### config.mk
export PLATFORM = ihp-sg13g2
export DESIGN_NAME = instr_fetch_unit
export DESIGN_NICKNAME = d
export VERILOG_FILES = /design/src/rtl/instr_fetch_unit.sv
export SDC_FILE = /design/constraint.sdc
export NUM_CORES = 1
export LEC_CHECK = 0
export CORE_UTILIZATION = 40
export DETAILED_ROUTE_END_ITERATION = 7
export DONT_BUFFER_PORTS = 1
export HOLD_SLACK_MARGIN = 0.1
export PLACE_DENSITY = 0.56
export SETUP_SLACK_MARGIN = 0.4
export SLEW_MARGIN = 0
export SYNTH_ARGS = -nofsm -noshare
export SYNTH_HDL_FRONTEND = slang
export SYNTH_SLANG_ARGS = --single-unit
### constraint.sdc
create_clock -name clk -period 2.83 [get_ports clk]
set_input_delay 0.566 -clock clk [delete_from_list [all_inputs] [get_ports clk]]
set_output_delay 0.566 -clock clk [all_outputs]
set_load 0.02 [all_outputs]
### src/rtl/instr_fetch_unit.sv
// Fetch stage: PC register, instruction memory addressing and a small
// PC/instruction queue feeding decode over a valid/ready handshake.
//
// Ports:
//   clk, reset          clock, asynchronous active-low reset
//   A / RD              instruction memory address (PC) / returned word
//   redirect_valid/_pc  branch or jump redirect from execute
//   instr_valid/_ready  handshake towards decode
//   instr, instr_pc     queue head (NOP / 0 when empty)
//   instr_pc_plus4      instr_pc + 4
//   misalign_err        one-cycle pulse after a misaligned redirect
module instr_fetch_unit #(
  parameter logic [31:0] RESET_PC = 32'h0000_0000,
  parameter int          DEPTH    = 2,
  parameter logic [31:0] NOP      = 32'h0000_0013
) (
  input  logic        clk,
  input  logic        reset,
  output logic [31:0] A,
  input  logic [31:0] RD,
  input  logic        redirect_valid,
  input  logic [31:0] redirect_pc,
  output logic        instr_valid,
  input  logic        instr_ready,
  output logic [31:0] instr,
  output logic [31:0] instr_pc,
  output logic [31:0] instr_pc_plus4,
  output logic        misalign_err
);

  localparam int AW = $clog2(DEPTH);
  localparam logic [AW:0] FULL = (AW+1)'(DEPTH);

  typedef struct packed {
    logic [31:0] pc;
    logic [31:0] ins;
  } entry_t;

  entry_t        q_mem [DEPTH];
  entry_t        head;
  logic [31:0]   pc_q;
  logic [AW-1:0] wp_q;
  logic [AW-1:0] rp_q;
  logic [AW:0]   cnt_q;
  logic          mis_q;
  logic          pop;
  logic          push;

  assign instr_valid = (cnt_q != '0);
  assign pop  = instr_valid && instr_ready;
  // a pop frees a slot in the same cycle, so a full queue keeps streaming
  assign push = !redirect_valid && ((cnt_q < FULL) || pop);

  assign A            = pc_q;
  assign misalign_err = mis_q;

  assign head           = q_mem[rp_q];
  assign instr          = instr_valid ? head.ins : NOP;
  assign instr_pc       = instr_valid ? head.pc : 32'd0;
  assign instr_pc_plus4 = instr_pc + 32'd4;

  // storage needs no reset: entries are only visible through count
  always_ff @(posedge clk) begin
    if (push) begin
      q_mem[wp_q] <= '{pc: pc_q, ins: RD};
    end
  end

  always_ff @(posedge clk or negedge reset) begin
    if (!reset) begin
      pc_q  <= RESET_PC;
      wp_q  <= '0;
      rp_q  <= '0;
      cnt_q <= '0;
      mis_q <= 1'b0;
    end else if (redirect_valid) begin
      pc_q  <= {redirect_pc[31:2], 2'b00};
      wp_q  <= '0;
      rp_q  <= '0;
      cnt_q <= '0;
      mis_q <= |redirect_pc[1:0];
    end else begin
      if (push) begin
        pc_q <= pc_q + 32'd4;
        wp_q <= wp_q + AW'(1);
      end
      if (pop) begin
        rp_q <= rp_q + AW'(1);
      end
      cnt_q <= cnt_q + (AW+1)'(push) - (AW+1)'(pop);
      mis_q <= 1'b0;
    end
  end

endmodule

==> metrics.md, run 1 <==
| Metric | Value |
|---|---|
| Outcome | `complete, but fails checks` |
| Violated checks | `max-fanout violations` |
| Delay-heaviest family, CP | `buffers and inverters` |
| Dpl cell area | `0.0163 mm²` |
| Max-Cap Viols | `0` |
| Width of the chip | `230 µm` |
| Core area | `0.0376 mm²` |
| CP arrival | `1.92 ns` |
| # Taps | `0` |
| Worst rel slew slack | `83.4%` |
| Ports | `198` |
| Share of cells above drive strength 1 | `14.3%` |
| Overall routing resource usage | `7.94%` |
| Seq pwr share | `52.3%` |
| Worst path max stage delay | `0.21 ns` |
| Metal2 WL | `15.6 mm` |
| Final Wtd Congestion | `0.523` |
| Mapped Cells | `822` |
| Top FF cell, synth | `dfrbpq_1` |
| Post-DRT Antenna Nets | `0` |
| Period utilization | `87.8%` |
| Final HPWL DP | `24.5 mm` |
| Sw frac | `21.4%` |
| Ranking of synthesized cells by area | `dfrbpq_1 (51%), mux2_1 (16%), nand2_1 (5.1%)` |
| Antenna violations before repair | `0` |
| CP dominant cell by count | `buf_16` |
| CP Buf/Inv Count | `6` |
| Min cycle time layout | `2.48 ns` |
| Register area share after synthesis | `51.1%` |
| Unrepaired setup endpoints after global routing | `yes` |
| Pint | `5.87 mW` |
| Clk sinks | `159` |
| Critical-path cell list | `buf_8 > buf_16 > buf_16 > buf_16 > mux2_1 > and4_1 > nand3_1 > buf_4 > nor4_2 > xor2_1 > buf_2` |
| DRC Markers | `0` |
| Synth Cell Area | `0.0152 mm²` |
| Hold_buf cts | `0` |
| Grt ovf | `0` |
| Top cell type's share of synthesized area | `51.1%` |
| Ys Warns | `1` |
| Syn Area/Cell | `18.5 µm²` |
| Clk pwr share | `32.5%` |
| Final setup viols | `0` |
| Worst-Margin Slew | `0.417 ns` |
| Num CTS Buffers | `49` |
| Finished Cell Area | `0.0186 mm²` |
| Largest net degree at the start of global routing | `69` |
| Area Overhead vs Synth | `22.3%` |
| DR WL Metal3 | `15.5 mm` |
| FF+latch count, synth | `159` |
| Static Leak | `1300 nW` |
| CTS tree | `built` |
| Number of DRC markers in iteration 0 | `258` |
| Setup TNS | `0 ns` |
| Drt total wl | `31.9 mm` |
| Post-synthesis cell type count | `33` |
| # port buffers | `0` |
| CP max-delay cell | `dfrbpq_2` |
| Fmax | `403 MHz` |
| Maximum VDD drop | `5.05 mV` |
| Drt via density | `5.87` |
| Starting Density | `40.6%` |
| Die height | `230 µm` |
| Vias in the first global route | `6,530` |
| Root Driver | `buf_8` |
| Synth area leader | `dfrbpq_1` |
| Clock Latency Late Sink | `0.37 ns` |
| WS Path Type | `flop to primary output` |
| Via Count | `6,183` |
| Crit-path max FO | `7` |
| Diodes inserted | `0` |
| Rows | `51` |
| H-tree Lvls | `5` |
| First-pass GRT wire length | `47.2 mm` |
| CP Launch Type | `flop` |
| Initial DRT Pass Iterations | `4` |
| CP required | `2.26 ns` |
| Layout Skew | `0.00743 ns` |
| Nets | `1,122` |
| Final hold violations | `0` |
| Clock buffer depth | `3` |
| Worst Hold Class | `input port to flop` |
| Metal4 WL | `750 µm` |
| Die area | `0.0530 mm²` |
| Post-DR wirelength/cell | `30.3 µm` |
| Logic gate share of total power | `15.2%` |
| Psw | `1.60 mW` |
| PD cells | `401 mW/mm²` |
| CP Capture Type | `primary output` |
| Clk pin slew, worst setup/hold paths | `0.03 ns` |
| Final-report max-slew violation count | `0` |
| Pins over their fanout limit | `1` |
## cell type report
cell class / instances / area [µm²]
fill: 2153 / 18900
timing repair buffer: 130 / 1430
clock inverter: 1 / 5.44
tie: 130 / 943
clock buffer: 49 / 1500
sequential: 159 / 7790
multi-input combinational: 562 / 6850
inverter: 22 / 120
## state kept, by name, indices dropped and copies added (netlist names)
register and count:
cnt_q 2, q_mem 124, wp_q 1, A 30
misalign_err 1, rp_q 1
## repair_timing
action / in CTS / in global routing
endpoints found under the hold margin: 0 / 0
resized for setup: 49 / 35
pin swaps: 21 / 21
setup buffers: 33 / 4
setup endpoints to repair: 27 / 26
## worst register-to-register path: stages, from the launching register on
cell	delay (ns)
dfrbpq_1	0.35
and4_1	0.30
nand2_1	0.21
buf_1	0.20
nor4_2	0.26
a21o_1	0.17
nand3_1	0.08
## synthesized netlist by cell type (all sizes together), types with 5 or more instances
| cell type | count |
|---|---|
| buf | 77 |
| nand4 | 12 |
| o21ai | 29 |
| xor2 | 26 |
| nor2 | 15 |
| a221oi | 6 |
| nand3 | 22 |
| xnor2 | 32 |
| nand2 | 108 |
| and4 | 7 |
| inv | 22 |
| dfrbpq | 159 |
| and2 | 8 |
| nor3 | 16 |
| mux2 | 134 |
| a21oi | 52 |
| nor4 | 19 |
| nand2b | 57 |
| nand3b | 5 |
## power by group through the flow
stage | clock (mW) | combinational, mW | sequential (mW)
6_report | 2.43 | 1.14 | 3.91
5_1_grt | 2.57 | 1.24 | 3.96
4_1_cts | 2.46 | 1.12 | 3.92
3_5_place_dp | 0 | 1.06 | 3.94
3_3_place_gp | 0 | 1.05 | 3.94
2_1_floorplan | 0 | 0.865 | 3.82
## cell families (layout without fill, tap and decap cells)
logic type / after synthesis / in the layout / share of synthesized area (%)
other cells: 2 / 130 / 0.0952
compound gates: 90 / 90 / 5.63
flops: 159 / 159 / 51.1
mux: 134 / 134 / 16.0
xor+xnor: 58 / 58 / 5.52
buf+inv: 99 / 202 / 5.17
simple gates: 280 / 280 / 16.5
## final timing paths
| kind | startpoint | end | slack (ns) | cells past startpoint |
|---|---|---|---|---|
| hold reg to reg | q_mem[1][3] | q_mem[1][3] | 0.31 | 1 |
| max in group asynchronous | reset | rp_q | 2.50 | 0 |
| setup reg to reg | A[10] | A[31] | 1.12 | 6 |
| min in group asynchronous | reset | A[24] | 0.30 | 0 |
| hold / removal | redirect_valid | wp_q | 0.27 | 1 |
| setup / recovery | rp_q | instr_pc_plus4[28] | 0.35 | 11 |
## stage by stage
stage                     util, %  instances  hold slack (ns)  total power [mW]  worst slack (ns)
after floorplan                 -        950            0.292              4.69             0.880
after global placement       43.3        966            0.309              4.98             0.341
after detailed placement     43.3        966            0.310              4.99             0.275
after CTS                    48.9       1049            0.274              7.50             0.359
after global routing         49.6       1053            0.263              7.77             0.219
final                        49.6       1053            0.266              7.47             0.346
## layer usage
layer	vias up	track usage (%)	part of all wire [%]
Metal1	3252	-	-
Metal2	2832	18.2	49
Metal3	99	13.9	49
Metal4	0	0.0413	2.4
Metal5	-	0	0
## layout by cell type (no fill, tap or decap), drive strengths merged, types with 2 or more instances in the layout
cell type and instances:
nor4 19, and4 7, xor2 26, nor3 16
and2 8, nand3 22, nand4 12, xnor2 32
nand3b 5, nor2 15, a21o 2, o21ai 29
a221oi 6, inv 23, and3 4, a21oi 52
dfrbpq 159, tielo 6, nand2 108, nand2b 57
nor2b 4, tiehi 124, buf 179, mux2 134
Power figures use the tool's default switching activity.
==> run 2: changes to the inputs <==
==> constraint.sdc (replaced) <==
create_clock -name clk -period 2.83 [get_ports clk]
set_input_delay 0.4245 -clock clk [delete_from_list [all_inputs] [get_ports clk]]
set_output_delay 0.4245 -clock clk [all_outputs]
set_load 0.02 [all_outputs]
==> run 2 against run 1 <==
Compared with the run above:
- the flow still finishes with violations (max-fanout violations)
- largest cell class unchanged
- highest routed layer unchanged
- core utilization down 0.79 points
- flip-flop and latch count unchanged
- via count down 1.6%
- combinational power about the same
- largest power group unchanged
- setup slack better by 0.059 ns
==> metrics.md, run 2 (same netlist as run 1, synthesis figures left out) <==
| Metric | Value |
|---|---|
| # port buffers | `0 (unchanged)` |
| Nets | `1,107 (was 1,122)` |
| Most frequent cells in the layout | `dfrbpq_1 (158), mux2_1 (134), tiehi (124) (was dfrbpq_1 (158), mux2_1 (133), tiehi (124))` |
| Crit-path max FO | `6 (was 7)` |
| CP required | `2.41 ns (was 2.26 ns)` |
| First-pass GRT wire length | `46.9 mm (was 47.2 mm)` |
| CTS tree | `built (unchanged)` |
| Rows | `51 (unchanged)` |
| DR WL Metal3 | `15.6 mm (was 15.5 mm)` |
| H-tree Lvls | `5 (unchanged)` |
| Fmax | `412 MHz (was 403 MHz)` |
| CP Capture Point | `instr_pc_plus4[27] (was instr_pc_plus4[28])` |
| Final Wtd Congestion | `0.523 (about the same)` |
| Period utilization | `85.7% (was 87.8%)` |
| Final HPWL DP | `24.5 mm (about the same)` |
| CP max-delay cell | `a221oi_1 (was dfrbpq_2)` |
| PD cells | `407 mW/mm² (was 401 mW/mm²)` |
| Metal2 WL | `15.5 mm (was 15.6 mm)` |
| Post-route insts no fill | `1,038 (was 1,053)` |
| Overall routing resource usage | `7.87% (was 7.94%)` |
| Worst rel slew slack | `78.2% (was 83.4%)` |
| Layout Skew | `0.00577 ns (was 0.00743 ns)` |
| Setup WS post-layout | `0.405 ns (was 0.346 ns)` |
| Reg-to-Reg Start | `A[5] (was A[10])` |
| Util after Layout | `48.8% (was 49.6%)` |
| Grt ovf | `0 (unchanged)` |
| WHS | `0.126 ns (was 0.266 ns)` |
| Area Overhead vs Synth | `20.3% (was 22.3%)` |
| Num CTS Buffers | `49 (unchanged)` |
| Hold Path Depth | `1 (unchanged)` |
| Core area | `0.0376 mm² (unchanged)` |
| Vias in the first global route | `6,426 (was 6,530)` |
| Initial DRT Pass Iterations | `4 (unchanged)` |
| Unrepaired setup endpoints after global routing | `yes (unchanged)` |
| Worst path max stage delay | `0.23 ns (was 0.21 ns)` |
| Starting Density | `40.6% (unchanged)` |
| Logic gate share of total power | `15.0% (was 15.2%)` |
| Post-DRT Antenna Nets | `0 (unchanged)` |
| Width of the chip | `230 µm (unchanged)` |
| Post-route total power | `7.46 mW (was 7.47 mW)` |
| Clk sinks | `159 (unchanged)` |
| Critical-path cell list | `buf_8 > buf_16 > buf_16 > buf_16 > nand3b_1 > a221oi_1 > buf_1 > nand3_1 > buf_4 > buf_8 > nor4_2 > xor2_1 > buf_2 (was buf_8 > buf_16 > buf_16 > buf_16 > mux2_1 > and4_1 > nand3_1 > buf_4 > nor4_2 > xor2_1 > buf_2)` |
| Via Count | `6,081 (was 6,183)` |
| Drt total wl | `31.6 mm (was 31.9 mm)` |
| Metal4 WL | `534 µm (was 750 µm)` |
| Outcome | `complete, but fails checks (unchanged)` |
| Worst Hold Class | `input port to flop (unchanged)` |
| Inst Count DP | `959 (was 966)` |
| Number of DRC markers in iteration 0 | `281 (was 258)` |
| Maximum VDD drop | `12.9 mV (was 5.05 mV)` |
| CP dominant cell by count | `buf_16 (unchanged)` |
| Ports | `198 (unchanged)` |
| Min cycle time layout | `2.43 ns (was 2.48 ns)` |
| Final setup viols | `0 (unchanged)` |
| Psw | `1.60 mW (about the same)` |
| # Taps | `0 (unchanged)` |
| DRC Markers | `0 (unchanged)` |
| Reg-to-reg endpoint | `A[31] (unchanged)` |
| Final-report max-slew violation count | `0 (unchanged)` |
| Root Driver | `buf_8 (unchanged)` |
| CP arrival | `2.00 ns (was 1.92 ns)` |
| Max-Cap Viols | `0 (unchanged)` |
| Biggest register | `q_mem (unchanged)` |
| Static Leak | `1320 nW (was 1300 nW)` |
| Drt via density | `5.86 (was 5.87)` |
| Clk pwr share | `32.6% (was 32.5%)` |
| Worst-Margin Slew | `0.546 ns (was 0.417 ns)` |
| Die area | `0.0530 mm² (unchanged)` |
| Worst Setup SP | `rp_q (unchanged)` |
| Seq pwr share | `52.4% (was 52.3%)` |
| CP Capture Type | `primary output (unchanged)` |
| Finished Cell Area | `0.0183 mm² (was 0.0186 mm²)` |
| Violated checks | `max-fanout violations (unchanged)` |
| Diodes inserted | `0 (unchanged)` |
| Commonest non-fill, non-tap cell in the layout | `dfrbpq_1 (unchanged)` |
| Largest net degree at the start of global routing | `69 (unchanged)` |
| WS Path Type | `flop to primary output (unchanged)` |
| Clk pin slew, worst setup/hold paths | `0.03 ns (about the same)` |
| Pint | `5.86 mW (was 5.87 mW)` |
| Pins over their fanout limit | `1 (unchanged)` |
| Die height | `230 µm (unchanged)` |
| Dpl cell area | `0.0162 mm² (was 0.0163 mm²)` |
| Largest register FFs | `124 (unchanged)` |
| Sw frac | `21.5% (was 21.4%)` |
| Post-DR wirelength/cell | `30.4 µm (was 30.3 µm)` |
| Post-Place Setup Slack | `0.375 ns (was 0.275 ns)` |
| CP Launch Type | `flop (unchanged)` |
| Clock Latency Late Sink | `0.37 ns (about the same)` |
| Clock buffer depth | `3 (unchanged)` |
| Final hold violations | `0 (unchanged)` |
| Worst r2r path cells | `6 (unchanged)` |
| Worst R2R Setup Slack | `1.15 ns (was 1.12 ns)` |
| Share of cells above drive strength 1 | `12.9% (was 14.3%)` |
| FILL cells | `2,132 (was 2,153)` |
| Setup TNS | `0 ns (unchanged)` |
| Antenna violations before repair | `0 (unchanged)` |
run 2: critical path, delay by kind of cell, from the launching register on:
kind | cells | cell delay, ns
and+or+nand+nor | 3 | 0.32
DFF | 1 | 0.20
AOI/OAI and AO/OA | 1 | 0.23
buffers and inverters | 8 | 0.73
xor gates and xnor gates | 1 | 0.13
run 2: final cells by class:
| type | instances | area, µm² | area share (%) |
|---|---|---|---|
| repair buffers | 115 | 1170 | 6.40 |
| tie cells | 130 | 943 | 5.14 |
| clock inverters | 1 | 5.44 | 0.0297 |
| flip-flops and latches | 159 | 7790 | 42.5 |
| multi-input cells | 562 | 6800 | 37.1 |
| inverters | 22 | 120 | 0.653 |
| clock buffers | 49 | 1500 | 8.20 |
run 2: how the worst min path moves through the flow:
stage	from	end	slack, ns
6_report	redirect_valid	cnt_q[1]	0.13
5_1_grt	redirect_pc[28]	A[28]	0.12
4_1_cts	redirect_pc[17]	A[17]	0.13
3_5_place_dp	q_mem[1][50]	q_mem[1][50]	0.31
3_3_place_gp	q_mem[0][7]	q_mem[0][7]	0.31
2_1_floorplan	cnt_q[1]	cnt_q[1]	0.29
run 2: repair_timing:
item | 4_1_cts | 5_1_grt
cloned | 0 | 0
hold buffers | 0 | 0
setup buffers | 14 | 15
gates resized for setup | 25 | 40
setup endpoints to repair | 24 | 23
pin swaps | 9 | 12
run 2: power groups by stage:
stage / combinational [mW] / clock [mW] / sequential [mW]
finish: 1.12 / 2.43 / 3.91
global route: 1.23 / 2.56 / 3.96
CTS: 1.09 / 2.46 / 3.92
detailed placement: 1.06 / 0 / 3.94
global placement: 1.05 / 0 / 3.94
floorplan: 0.865 / 0 / 3.82
run 2: per-layer routing:
metal	GRT usage, %	up-vias	part of all wire, %
Metal5	0	-	0
Metal3	14.0	84	49
Metal1	-	3215	-
Metal4	0	0	1.7
Metal2	17.9	2782	49
==> run 3: changes to the inputs <==
Settings changed: BUFFER_PORTS_ARGS set to -buffer_cell sg13g2_buf_2, DONT_BUFFER_PORTS 1 to not set, PLACE_DENSITY 0.56 to 0.62.
==> run 3 against run 2 <==
Compared with the run above:
- highest routed layer unchanged
- die area is the same
- critical endpoint is now instr_pc_plus4[31]
- largest cell class unchanged
- power up 2.4%
- core utilization grew 3.9 points
- sequential power hardly changed
- the flow still finishes with violations (max-fanout violations)
==> metrics.md, run 3 (same netlist as run 1, synthesis figures left out) <==
| Metric | Value |
|---|---|
| Antenna violations before repair | `0 (unchanged)` |
| Unrepaired setup endpoints after global routing | `yes (unchanged)` |
| Post-DRT Antenna Nets | `0 (unchanged)` |
| Hold-critical path endpoint | `A[26] (was cnt_q[1])` |
| Grt ovf | `0 (unchanged)` |
| CP max-delay cell | `a221oi_1 (unchanged)` |
| Ports | `198 (unchanged)` |
| PD cells | `385 mW/mm² (was 407 mW/mm²)` |
| Largest register FFs | `124 (unchanged)` |
| Worst r2r path cells | `5 (was 6)` |
| H-tree Lvls | `5 (unchanged)` |
| Width of the chip | `230 µm (unchanged)` |
| Static Leak | `1240 nW (was 1320 nW)` |
| CP Capture Type | `primary output (unchanged)` |
| Overall routing resource usage | `8.08% (was 7.87%)` |
| Hold Path Depth | `3 (was 1)` |
| CP dominant cell by count | `buf_16 (unchanged)` |
| Critical-path cell list | `buf_8 > buf_16 > buf_16 > buf_16 > nand3b_1 > a221oi_1 > buf_1 > nand4_1 > buf_2 > nor4_2 > xor2_1 > buf_2 (was buf_8 > buf_16 > buf_16 > buf_16 > nand3b_1 > a221oi_1 > buf_1 > nand3_1 > buf_4 > buf_8 > nor4_2 > xor2_1 > buf_2)` |
| Final setup viols | `0 (unchanged)` |
| Layout Skew | `0.00394 ns (was 0.00577 ns)` |
| # port buffers | `191 (was 0)` |
| Rows | `51 (unchanged)` |
| Clk sinks | `159 (unchanged)` |
| Post-DR wirelength/cell | `26.9 µm (was 30.4 µm)` |
| Initial DRT Pass Iterations | `4 (unchanged)` |
| WS Path Type | `flop to primary output (unchanged)` |
| # Taps | `0 (unchanged)` |
| Diodes inserted | `0 (unchanged)` |
| Clock buffer depth | `3 (unchanged)` |
| Post-route insts no fill | `1,217 (was 1,038)` |
| Crit-path max FO | `8 (was 6)` |
| Number of DRC markers in iteration 0 | `318 (was 281)` |
| Pins over their fanout limit | `1 (unchanged)` |
| FILL cells | `2,107 (was 2,132)` |
| DRC Markers | `0 (unchanged)` |
| Violated checks | `max-fanout violations (unchanged)` |
| Final-report max-slew violation count | `0 (unchanged)` |
| Final HPWL DP | `25.5 mm (was 24.5 mm)` |
| Most frequent cells in the layout | `buf_2 (205), dfrbpq_1 (158), mux2_1 (134) (was dfrbpq_1 (158), mux2_1 (134), tiehi (124))` |
| Maximum VDD drop | `5.52 mV (was 12.9 mV)` |
| Max-Cap Viols | `0 (unchanged)` |
| Root Driver | `buf_8 (unchanged)` |
| Metal2 WL | `16.6 mm (was 15.5 mm)` |
| Worst path max stage delay | `0.23 ns (about the same)` |
| Util after Layout | `52.7% (was 48.8%)` |
| Nets | `1,286 (was 1,107)` |
| Hold_buf cts | `0 (unchanged)` |
| Core area | `0.0376 mm² (unchanged)` |
| Reg-to-reg endpoint | `q_mem[1][51] (was A[31])` |
| Post-Place Setup Slack | `0.497 ns (was 0.375 ns)` |
| Biggest register | `q_mem (unchanged)` |
| Min cycle time layout | `2.48 ns (was 2.43 ns)` |
| Share of cells above drive strength 1 | `23.5% (was 12.9%)` |
| Clock Latency Late Sink | `0.37 ns (about the same)` |
| CTS tree | `built (unchanged)` |
| Inst Count DP | `1,137 (was 959)` |
| Outcome | `complete, but fails checks (unchanged)` |
| DR WL Metal3 | `15.6 mm (about the same)` |
| Period utilization | `87.6% (was 85.7%)` |
| Die height | `230 µm (unchanged)` |
| Worst-Margin Slew | `0.611 ns (was 0.546 ns)` |
| First-pass GRT wire length | `49.1 mm (was 46.9 mm)` |
| Vias in the first global route | `7,075 (was 6,426)` |
| Hold_sp | `redirect_pc[26] (was redirect_valid)` |
| Worst Hold Class | `input port to flop (unchanged)` |
| Clk pin slew, worst setup/hold paths | `0.03 ns (about the same)` |
| CP Launch Type | `flop (unchanged)` |
| Final hold violations | `0 (unchanged)` |
| Starting Density | `40.6% (unchanged)` |
| Metal4 WL | `517 µm (was 534 µm)` |
| Drt total wl | `32.8 mm (was 31.6 mm)` |
| Via Count | `6,610 (was 6,081)` |
| Largest net degree at the start of global routing | `17 (was 69)` |
| Reg-to-Reg Start | `cnt_q[1] (was A[5])` |
| Commonest non-fill, non-tap cell in the layout | `buf_2 (was dfrbpq_1)` |
| Setup TNS | `0 ns (unchanged)` |
| Setup WS post-layout | `0.352 ns (was 0.405 ns)` |
| Worst rel slew slack | `75.7% (was 78.2%)` |
| Drt via density | `5.43 (was 5.86)` |
| Fmax | `404 MHz (was 412 MHz)` |
| CP required | `2.41 ns (about the same)` |
| Final Wtd Congestion | `0.526 (was 0.523)` |
| Die area | `0.0530 mm² (unchanged)` |
| Area Overhead vs Synth | `30.0% (was 20.3%)` |
| Worst R2R Setup Slack | `0.93 ns (was 1.15 ns)` |
| CP arrival | `2.05 ns (was 2.00 ns)` |
| Num CTS Buffers | `49 (unchanged)` |
==> run 3: cell count changes in the layout (fill, tap and decap cells not counted), sizes merged <==
cell / previous run / this run
buf: 164 / 343
==> run 3: layout make-up <==
| class | instances | area (µm²) | area share, % |
|---|---|---|---|
| Multi-Input combinational cell | 562 | 6730 | 34.0 |
| Timing Repair Buffer | 294 | 2710 | 13.7 |
| Clock inverter | 1 | 5.44 | 0.0275 |
| Sequential cell | 159 | 7790 | 39.3 |
| Inverter | 22 | 122 | 0.614 |
| Clock buffer | 49 | 1500 | 7.59 |
| Tie cell | 130 | 943 | 4.76 |
==> run 3: per-layer routing <==
| metal | track usage, % | vias to the layer above | share of wire [%] |
|---|---|---|---|
| Metal1 | - | 3573 | - |
| Metal2 | 18.5 | 2955 | 51 |
| Metal3 | 14.2 | 82 | 48 |
| Metal4 | 0 | 0 | 1.6 |
| Metal5 | 0 | - | 0 |
==> run 3: worst max-delay path: cells and delay by family, from the launching register on <==
family,cells,cell delay (ns)
AOI/OAI and AO/OA,1,0.23
xor gates and xnor gates,1,0.14
buffers and inverters,7,0.68
DFF,1,0.20
and+or+nand+nor,3,0.43
==> run 3: through the flow <==
| stage | total power [mW] | cell area [µm²] | hold WS, ns |
|---|---|---|---|
| 5_1_grt | 7.95 | 19800 | 0.180 |
| 6_report | 7.63 | 19800 | 0.220 |
| 2_1_floorplan | 4.69 | 16200 | 0.292 |
| 4_1_cts | 7.65 | 19500 | 0.189 |
| 3_5_place_dp | 5.17 | 17800 | 0.310 |
| 3_3_place_gp | 5.15 | 17800 | 0.308 |
==> run 3: power breakdown <==
| part | switching (mW) | internal [mW] | total [mW] |
|---|---|---|---|
| combinational | 0.660 | 0.649 | 1.31 |
| clock | 0.765 | 1.68 | 2.44 |
| sequential | 0.234 | 3.65 | 3.88 |
==> run 3: how the worst max path moves through the flow <==
stage / start / end / slack [ns] / cells after the start
2_1_floorplan: rp_q / instr_pc_plus4[31] / 1.02 / 9
4_1_cts: rp_q / instr_pc_plus4[31] / 0.42 / 12
3_3_place_gp: rp_q / instr_pc_plus4[31] / 0.57 / 11
6_report: rp_q / instr_pc_plus4[31] / 0.35 / 12
5_1_grt: rp_q / instr_pc_plus4[31] / 0.29 / 12
3_5_place_dp: rp_q / instr_pc_plus4[31] / 0.50 / 11
==> run 3: timing repair <==
| action | 4_1_cts | 5_1_grt |
|---|---|---|
| gates resized for setup | 18 | 27 |
| endpoints found under the hold margin | 0 | 0 |
| setup buffers | 11 | 19 |
| setup endpoints to repair | 19 | 23 |
| cloned | 0 | 0 |
| pin swaps | 8 | 9 |
